## src/rtl/mdu_pkg.sv

```systemverilog
`default_nettype none
// ============================================================================
//  Module      : mdu_pkg
//  Description : Shared definitions for the multiply/divide-unit sequencer:
//                operation encodings, sequencer state enum, iteration count,
//                ALU-control codes for the HI/LO instructions and a
//                magnitude helper used when latching signed operands.
//  Revision    : 1.0  initial release
// ============================================================================
package mdu_pkg;

    // Operand and HI/LO width; the sequencer is built for 32 bits only.
    localparam int MDU_DW    = 32;

    // Number of shift-add iterations for one full product.
    localparam int MULT_ITER = 32;

    // Operation select as presented on the op port.
    typedef enum logic [1:0] {
        MDU_MUL   = 2'b00,
        MDU_MADD  = 2'b01,
        MDU_MADDU = 2'b10,
        MDU_CLR   = 2'b11
    } mdu_op_e;

    // Sequencer states.
    typedef enum logic [1:0] {
        IDLE = 2'd0,
        MULT = 2'd1,
        SIGN = 2'd2,
        WB   = 2'd3
    } mdu_state_e;

    // ALU-control codes the decoder uses to steer instructions to this unit.
    localparam logic [3:0] ALU_MADD  = 4'b0000;
    localparam logic [3:0] ALU_MADDU = 4'b0001;
    localparam logic [3:0] ALU_MUL   = 4'b0011;

    // Two's-complement magnitude. 0x80000000 maps to itself, which is the
    // correct unsigned magnitude of the most negative value.
    function automatic logic [MDU_DW-1:0] mdu_mag(input logic [MDU_DW-1:0] v);
        return v[MDU_DW-1] ? ((~v) + 32'd1) : v;
    endfunction

endpackage : mdu_pkg
`default_nettype wire

```

## src/rtl/mdu_sequencer.sv

```systemverilog
`default_nettype none
// ============================================================================
//  Module      : mdu_sequencer
//  Description : Multi-cycle shift-add multiplier with HI/LO accumulation.
//                Supports mul (signed, LO only), madd (signed accumulate),
//                maddu (unsigned accumulate) and clr (HI/LO <- 0).
//                Fixed latency: start at edge E0, done in the cycle after
//                edge E0+34 (32 iterations + sign fix-up + writeback).
//  Ports       : clk    - system clock, rising edge
//                rst    - asynchronous active-high reset
//                start  - request, sampled only while busy is low
//                op     - operation select (see mdu_pkg::mdu_op_e)
//                src_a  - multiplicand (rs)
//                src_b  - multiplier (rt)
//                busy   - sequencer occupied, pipeline must stall
//                done   - one-cycle completion pulse
//                hi, lo - HI/LO registers
//                result - copy of lo for the mul writeback
//  Revision    : 1.0  initial release
// ============================================================================
module mdu_sequencer
    import mdu_pkg::*;
#(
    parameter int DW = 32
) (
    input  logic          clk,
    input  logic          rst,
    input  logic          start,
    input  logic [1:0]    op,
    input  logic [DW-1:0] src_a,
    input  logic [DW-1:0] src_b,
    output logic          busy,
    output logic          done,
    output logic [DW-1:0] hi,
    output logic [DW-1:0] lo,
    output logic [DW-1:0] result
);

    localparam int       PW       = 2 * DW;
    localparam bit [4:0] CNT_LAST = 5'(MULT_ITER - 1);

    // ------------------------------------------------------------------
    // State
    // ------------------------------------------------------------------
    mdu_state_e    state_q,  state_d;
    mdu_op_e       op_q,     op_d;
    logic [4:0]    cnt_q,    cnt_d;
    logic [PW-1:0] prod_q,   prod_d;
    logic [PW-1:0] mcand_q,  mcand_d;   // multiplicand, shifted left per step
    logic [DW-1:0] mplier_q, mplier_d;  // multiplier, shifted right per step
    logic          neg_q,    neg_d;
    logic [DW-1:0] hi_q,     hi_d;
    logic [DW-1:0] lo_q,     lo_d;
    logic          done_q,   done_d;

    // ------------------------------------------------------------------
    // Single shared 64-bit adder. Operand muxing lives in the FSM block:
    //   MULT : prod + (mplier[0] ? mcand : 0)
    //   SIGN : ~prod + 1                    (negation)
    //   WB   : {hi,lo} + prod               (accumulate, carry dropped)
    // ------------------------------------------------------------------
    logic [PW-1:0] add_a;
    logic [PW-1:0] add_b;
    logic          add_cin;
    logic [PW-1:0] add_sum;

    assign add_sum = add_a + add_b + {{(PW-1){1'b0}}, add_cin};

    // ------------------------------------------------------------------
    // Next-state and datapath control
    // ------------------------------------------------------------------
    always_comb begin
        state_d  = state_q;
        op_d     = op_q;
        cnt_d    = cnt_q;
        prod_d   = prod_q;
        mcand_d  = mcand_q;
        mplier_d = mplier_q;
        neg_d    = neg_q;
        hi_d     = hi_q;
        lo_d     = lo_q;
        done_d   = 1'b0;
        add_a    = '0;
        add_b    = '0;
        add_cin  = 1'b0;

        case (state_q)
            IDLE: begin
                if (start) begin
                    if (op == MDU_CLR) begin
                        // Single-edge operation: no busy phase at all.
                        hi_d   = '0;
                        lo_d   = '0;
                        done_d = 1'b1;
                    end else begin
                        op_d   = mdu_op_e'(op);
                        prod_d = '0;
                        cnt_d  = '0;
                        if (op == MDU_MADDU) begin
                            mcand_d  = {{DW{1'b0}}, src_a};
                            mplier_d = src_b;
                            neg_d    = 1'b0;
                        end else begin
                            // Signed ops multiply magnitudes and fix the
                            // sign once at the end.
                            mcand_d  = {{DW{1'b0}}, mdu_mag(src_a)};
                            mplier_d = mdu_mag(src_b);
                            neg_d    = src_a[DW-1] ^ src_b[DW-1];
                        end
                        state_d = MULT;
                    end
                end
            end

            MULT: begin
                add_a    = prod_q;
                add_b    = mplier_q[0] ? mcand_q : '0;
                prod_d   = add_sum;
                mcand_d  = {mcand_q[PW-2:0], 1'b0};
                mplier_d = {1'b0, mplier_q[DW-1:1]};
                cnt_d    = cnt_q + 5'd1;
                // Iteration count is fixed; zero operands do not exit early.
                if (cnt_q == CNT_LAST) begin
                    state_d = SIGN;
                end
            end

            SIGN: begin
                if (neg_q) begin
                    add_a   = ~prod_q;
                    add_cin = 1'b1;
                    prod_d  = add_sum;
                end
                state_d = WB;
            end

            WB: begin
                if (op_q == MDU_MUL) begin
                    lo_d = prod_q[DW-1:0];
                end else begin
                    add_a        = {hi_q, lo_q};
                    add_b        = prod_q;
                    {hi_d, lo_d} = add_sum;
                end
                done_d  = 1'b1;
                state_d = IDLE;
            end

            default: begin
                state_d = IDLE;
            end
        endcase
    end

    // ------------------------------------------------------------------
    // Registers
    // ------------------------------------------------------------------
    always_ff @(posedge clk or posedge rst) begin
        if (rst) begin
            state_q  <= IDLE;
            op_q     <= MDU_MUL;
            cnt_q    <= '0;
            prod_q   <= '0;
            mcand_q  <= '0;
            mplier_q <= '0;
            neg_q    <= 1'b0;
            hi_q     <= '0;
            lo_q     <= '0;
            done_q   <= 1'b0;
        end else begin
            state_q  <= state_d;
            op_q     <= op_d;
            cnt_q    <= cnt_d;
            prod_q   <= prod_d;
            mcand_q  <= mcand_d;
            mplier_q <= mplier_d;
            neg_q    <= neg_d;
            hi_q     <= hi_d;
            lo_q     <= lo_d;
            done_q   <= done_d;
        end
    end

    // ------------------------------------------------------------------
    // Outputs
    // ------------------------------------------------------------------
    assign busy   = (state_q != IDLE);
    assign done   = done_q;
    assign hi     = hi_q;
    assign lo     = lo_q;
    assign result = lo_q;

endmodule : mdu_sequencer
`default_nettype wire

```

## config.mk

```make
export PLATFORM = ihp-sg13g2
export DESIGN_NAME = mdu_sequencer
export DESIGN_NICKNAME = d
export VERILOG_FILES = /design/src/rtl/mdu_pkg.sv /design/src/rtl/mdu_sequencer.sv
export SDC_FILE = /design/constraint.sdc
export NUM_CORES = 1
export LEC_CHECK = 0
export BUFFER_PORTS_ARGS = -buffer_cell sg13g2_buf_2
export CAP_MARGIN = 10
export CORE_ASPECT_RATIO = 0.6
export CORE_UTILIZATION = 62
export CTS_CLUSTER_DIAMETER = 80
export DETAILED_ROUTE_END_ITERATION = 8
export HOLD_SLACK_MARGIN = 0.08
export PLACE_DENSITY = 0.83
export RECOVER_POWER = 100
export SLEW_MARGIN = 5
export SYNTH_ARGS = -nofsm -noshare
export SYNTH_HDL_FRONTEND = slang
export SYNTH_SLANG_ARGS = --single-unit
export TNS_END_PERCENT = 1
```

## constraint.sdc

```tcl
create_clock -name clk -period 4.8 [get_ports clk]
set_input_delay 0.24 -clock clk [delete_from_list [all_inputs] [get_ports clk]]
set_output_delay 0.24 -clock clk [all_outputs]
set_load 0.01 [all_outputs]
```

==> After elaboration in Yosys (flattened, before gate mapping) <==
Cells that the tools add are included.
Widths: inputs -> output; s select.
{ "totals": {"regBits": 235, "in_bits": 69, "output_inout_bits": 98, "elab_cells": 83} }
{ "op_classes": {"n_addsub": 5, "eq_ne": 12, "n_mux": 39, "bitwise_logic": 5, "n_reduce_logical": 12} }
{ "ops": {"columns": ["operator", "n"], "rows": [
  ["$mux 64", 9],
  ["$pmux 64 s3", 2],
  ["$mux 32", 10],
  ["$pmux 64 s2", 2],
  ["$pmux 32 s2", 3],
  ["$add 32x1->32 const B", 2],
  ["$add 64x1->64", 1],
  ["$add 64x64->64", 1],
  ["$not 32->32", 2],
  ["$not 64->64", 1],
  ["$ne 2x2->1 const B", 6],
  ["$reduce_and 3->1", 4],
  ["$mux 5", 2],
  ["$pmux 5 s2", 1],
  ["$eq 2x2->1 const B", 4],
  ["$pmux 2 s4", 1],
  ["$reduce_and 4->1", 2],
  ["$mux 2", 3],
  ["$reduce_bool 2->1", 3],
  ["$add 5x1->5 const B", 1],
  ["$eq 5x5->1 const B", 1],
  ["$mux 1", 5],
  ["$logic_not 2->1", 2],
  ["$reduce_bool 3->1", 1],
  ["4 further kinds", 4]
]} }

==> Logic depth before layout (Yosys ltp) <==
{ "depth": {"ltp_word": 7, "ltp_mapped": 23, "mapped_depth_nobuf": 15} }

==> Worst setup path before layout <==
OpenSTA, ideal clock, no wires.
{ "synth_path": {"path_type": "input to register", "start": "in src_a[1]", "end": "reg mcand_q[31]", "setup_time_ns": 0.127, "t_arrival_ns": 2.452, "required_ns": 4.673, "slack_ns": 2.220, "stages": 20, "n_path_buf": 5, "cell_sequence": "buf_4 -> nor4_2 -> and4_1 -> buf_2 -> nand3b_1 -> buf_4 -> nor4_2 -> nand4_1 -> buf_4 -> or4_1 -> or2_1 -> buf_4 -> nor3_2 -> nor2b_2 -> nand2b_2 -> nor3_2 -> nor2b_2 -> nor2b_2 -> nand4_1 -> a22oi_1"} }
{ "synth_between": {"elab_chain_cells": 7} }
{ "synth_rtl": {"columns": ["element", "line_no", "source"], "rows": [
  ["start: declaration", "mdu_sequencer.sv:30", "input logic [DW-1:0] src_a,"],
  ["$not 32->32", "mdu_pkg.sv:42", "return v[MDU_DW-1] ? ((~v) + 32'd1) : v;"],
  ["$add 32x1->32", "mdu_pkg.sv:42", null],
  ["$mux 32", "mdu_pkg.sv:42", null],
  ["$mux 32", "mdu_sequencer.sv:99", "if (op == MDU_MADDU) begin"],
  ["$mux 64", "mdu_sequencer.sv:90", "if (op == MDU_CLR) begin"],
  ["$mux 64", "mdu_sequencer.sv:89", "if (start) begin"],
  ["$pmux 64 s2", "mdu_sequencer.sv:87", "case (state_q)"],
  ["end signal: assignment", "mdu_sequencer.sv:175", "mcand_q <= mcand_d;"],
  ["end: declaration", "mdu_sequencer.sv:49", "logic [PW-1:0] mcand_q, mcand_d;"]
]} }
No other way between the ends. The select of a mux whose other input is x is not followed.
A chain may end at the register's enable or synchronous reset.

==> Worst setup path in the final report <==
{ "layout_path": {"start": "reg state_q[0]", "end": "reg prod_q[51]"} }
{ "layout_between": {"elab_chain_cells": 6, "elab_cells_between_ends": 16, "cone_classes": "add/sub (2); eq/ne (6); mux (5); reduce/logical (3)"} }
{ "layout_rtl": {"columns": ["element", "line_no", "source"], "rows": [
  ["start: declaration", "mdu_sequencer.sv:45", "mdu_state_e state_q, state_d;"],
  ["start signal: assignment", "mdu_sequencer.sv:171", "state_q <= state_d;"],
  ["$eq 2x2->1 or $eq 2x1->1 (tied branches)", "mdu_sequencer.sv:87", null],
  ["$pmux 64 s3 or $pmux 64 s2 (tied branches)", "mdu_sequencer.sv:87", null],
  ["$add 64x64->64", "mdu_sequencer.sv:67", "assign add_sum = add_a + add_b + {{(PW-1){1'b0}}, add_cin};"],
  ["$add 64x1->64", "mdu_sequencer.sv:67", null],
  ["$mux 64", "mdu_sequencer.sv:129", "if (neg_q) begin"],
  ["$pmux 64 s3", "mdu_sequencer.sv:87", null],
  ["end signal: assignment", "mdu_sequencer.sv:174", "prod_q <= prod_d;"],
  ["end: declaration", "mdu_sequencer.sv:48", "logic [PW-1:0] prod_q, prod_d;"]
]} }
Parallel ways exist; a longest one is shown, timed or not. The select of a mux whose other input is x is not followed.

==> impl_results.md <==
- Post-Place Cells: 2633
- Arr. time, crit path: 4.23 ns
- Setup Fix Bufs, Post-CTS: 0
- Final Wtd Congestion: 0.551
- First-pass GRT wire length: 128000 um
- Die height: 216 um
- Die ar.: 0.0726 mm2
- CTS sink count: 235
- Metal4 wire len: 6050 um
- CP dominant cell by count: buf_1
- Core ar.: 0.0535 mm2
- CP max stage delay: 0.37 ns
- Worst clock skew: 0.00989 ns
- Count of final setup violators: 0
- Status: complete, no violations
- Drt first pass iters: 7
- Xor/xnor share of the synthesized area: 0.0704
- # rows: 47
- Critical-path top delay cell: a221oi_1
- Delay-heaviest family, CP: simple AND/OR/NAND/NOR gates
- Final period util: 0.854
- Die X: 336 um
- Crit path max fanout: 8
- Post-route insts no fill: 2675
- Largest net degree at the start of global routing: 9
- Routed wl Metal3: 41100 um
- Max-fanout violation count: 0
- Setup_tns: 0 ns
- Final net count: 2743
- Peak Freq: 244 MHz
- GRT Total Usage: 0.148
- #FFs+latches synth: 235
- Final Critical Period: 4.10 ns
- Share of layout cells above drive strength 1: 0.0430
- Post-synth top cells: o21ai_1 (321), nand2_1 (285), buf_1 (269)
- Total grt overflow: 0
- Worst Setup End Kind: flop
- Initial core utilization: 0.632
- Leak: 1320 nW
- Yosys top cell by area: dfrbpq_1
- Power Dens Cells: 306 mW/mm2
- CTS Hold Bufs: 0
- WL Metal2: 36100 um
- Routed WL per cell: 31.4 um
- MaxCap Viol Count: 0
- Distinct cells, synth: 36
- Via density: 7.23
- Mapped Area: 0.0338 mm2
- Ys Warns: 1
- Main synth FF type: dfrbpq_1
- Syn_nets: 2644
- Max clock buf depth: 3
- Simple-gate share of the synthesized area: 0.218
- DR top layer: Metal5
- CP Class: reg2reg
- Syn-to-layout area delta: 4.92%
- Area of the multi-input gates: 0.0180 mm2
- Gates resized, CTS repair: 0
- Post-place setup slack: 0.884 ns
- Syn Area/Cell: 13.1 um2
- Number of I/O pins: 167
- Buf+Inv Stages, Crit Path: 5
- Register Area: 0.0115 mm2
- Cts bufs inserted: 39
- Crit path cell chain: buf_1, buf_1, nor2b_1, buf_1, buf_1, buf_1, a21oi_1, o21ai_1, nand4_1, nand2_1, nor3_1, a221oi_1, and3_1, a22oi_1, nor3_1, a221oi_1, nor3_1, nor2_1, xor2_1, o21ai_1
- Post-DP HPWL: 66200 um
- Startpoint types: flop
- Combinational family with the most area after synthesis: compound AO/OA/AOI/OAI gates
- Worst vdd ir: 0.0102 V
- Iteration-0 DRC Markers: 1600
- Number of global-route vias before repair: 18700
- Root buf cell: buf_16
- CP required: 4.93 ns
- WL final: 84100 um
- Worst Slack Setup Final: 0.700 ns
- Worst-path clk slew: 0.03 ns
- Count leader, synth: o21ai_1
- Post-synthesis mux area share: 0.0102
- FILL cells: 2740
- Slew HR: 0.737
- Via count: 19300
- RSZ-0062 raised after global routing: no
- Top cell type's share of synthesized area: 0.341
- Initial antenna violation count: 0
- Hold Path Class: in2reg
- Tap cells: 0
- I/O Buffers: 166
- Sequential-to-total area share from yosys stat: 0.341
- Worst-Skew Late Latency: 0.27 ns
- CTS H-tree depth: 3
- Cells after Synth: 2575
- Synth area leaders: dfrbpq_1 (34%), o21ai_1 (8.6%), nand2_1 (6.1%)
- Slew Limit Fails: 0
- Remaining DRCs: 0
- CTS tree: built
- Fin. Hold Viols: 0
- Worst-Margin Slew: 0.659 ns
- Post-synthesis compound-gate area fraction: 0.238
- Routed Antenna Nets: 0
- Inserted Diodes: 0
- Fin util: 0.663
[tightest hold or removal path: stages]
cell     delay (ns)
buf_2          0.08
nand2_1        0.04
o21ai_1        0.06
[cell type report]
type / count / share of cell area
clock buffer: 42 / 0.0537
sequential: 235 / 0.325
timing repair buffer: 411 / 0.0876
inverter: 166 / 0.0255
multi-input combinational: 1821 / 0.509
[per-stage QoR]
stage,hold WS [ns],cell area [um2],power (mW)
finish,0.186,35500,10.9
global route,0.144,35500,11.4
CTS,0.146,35800,10.8
detailed placement,0.278,33900,8.85
global placement,0.271,33900,8.66
floorplan,0.263,33800,7.69
[worst paths after layout]
| path | from | slack, ns | to | depth (start not counted) |
|---|---|---|---|---|
| min in group asynchronous | rst | 0.32 | mplier_q[7] | 2 |
| worst min-delay path | src_b[31] | 0.19 | mplier_q[31] | 3 |
| worst max-delay path | state_q[0] | 0.70 | prod_q[51] | 20 |
| worst max register to register | state_q[0] | 0.70 | prod_q[51] | 20 |
| max in group asynchronous | rst | 3.22 | prod_q[41] | 7 |
| worst min register to register | prod_q[63] | 0.29 | prod_q[63] | 2 |
[per-layer routing]
layer,track usage,vias up
Metal1,-,9191
Metal2,0.325,8916
Metal3,0.263,1178
Metal4,0.00581,64
Metal5,0.00256,-
[report_power, final]
group / switching [mW] / internal (mW) / total (mW)
registers: 0.667 / 3.89 / 4.55
logic: 2.85 / 1.55 / 4.40
clock network: 0.640 / 1.27 / 1.91
[sequential cells by signal, indices dropped and copies added, names as in the netlist]
register / cells
prod_q: 64
state_q: 2
lo: 32
done: 1
op_q: 2
mplier_q: 32
hi: 32
neg_q: 1
cnt_q: 5
mcand_q: 64
[cell families after synthesis]
family,count (synthesis)
AO/OA/AOI/OAI,780
XOR/XNOR,164
buffers and inverters,519
flip-flops,235
multiplexers,19
AND/OR/NAND/NOR,858
[cell usage in the layout, fill, tap and decap left out]
master	count
or3_1	8
nand3_1	85
buf_16	42
a221oi_1	85
and4_1	6
nand4_1	30
o21ai_1	321
a21oi_1	138
and2_1	57
nand2_1	285
nor4_1	24
nand3b_1	16
nor4_2	1
nand2b_2	1
buf_1	343
nor3_1	52
or4_1	10
a21o_1	49
or2_1	41
and3_1	11
nor2b_2	1
xor2_1	61
xnor2_1	103
mux2_1	19
buf_2	68
nor2_1	187
inv_1	166
dfrbpq_1	235
nor2_2	2
nand2b_1	23
nor2b_1	18
a22oi_1	187
(Power assumes the default switching activity.)
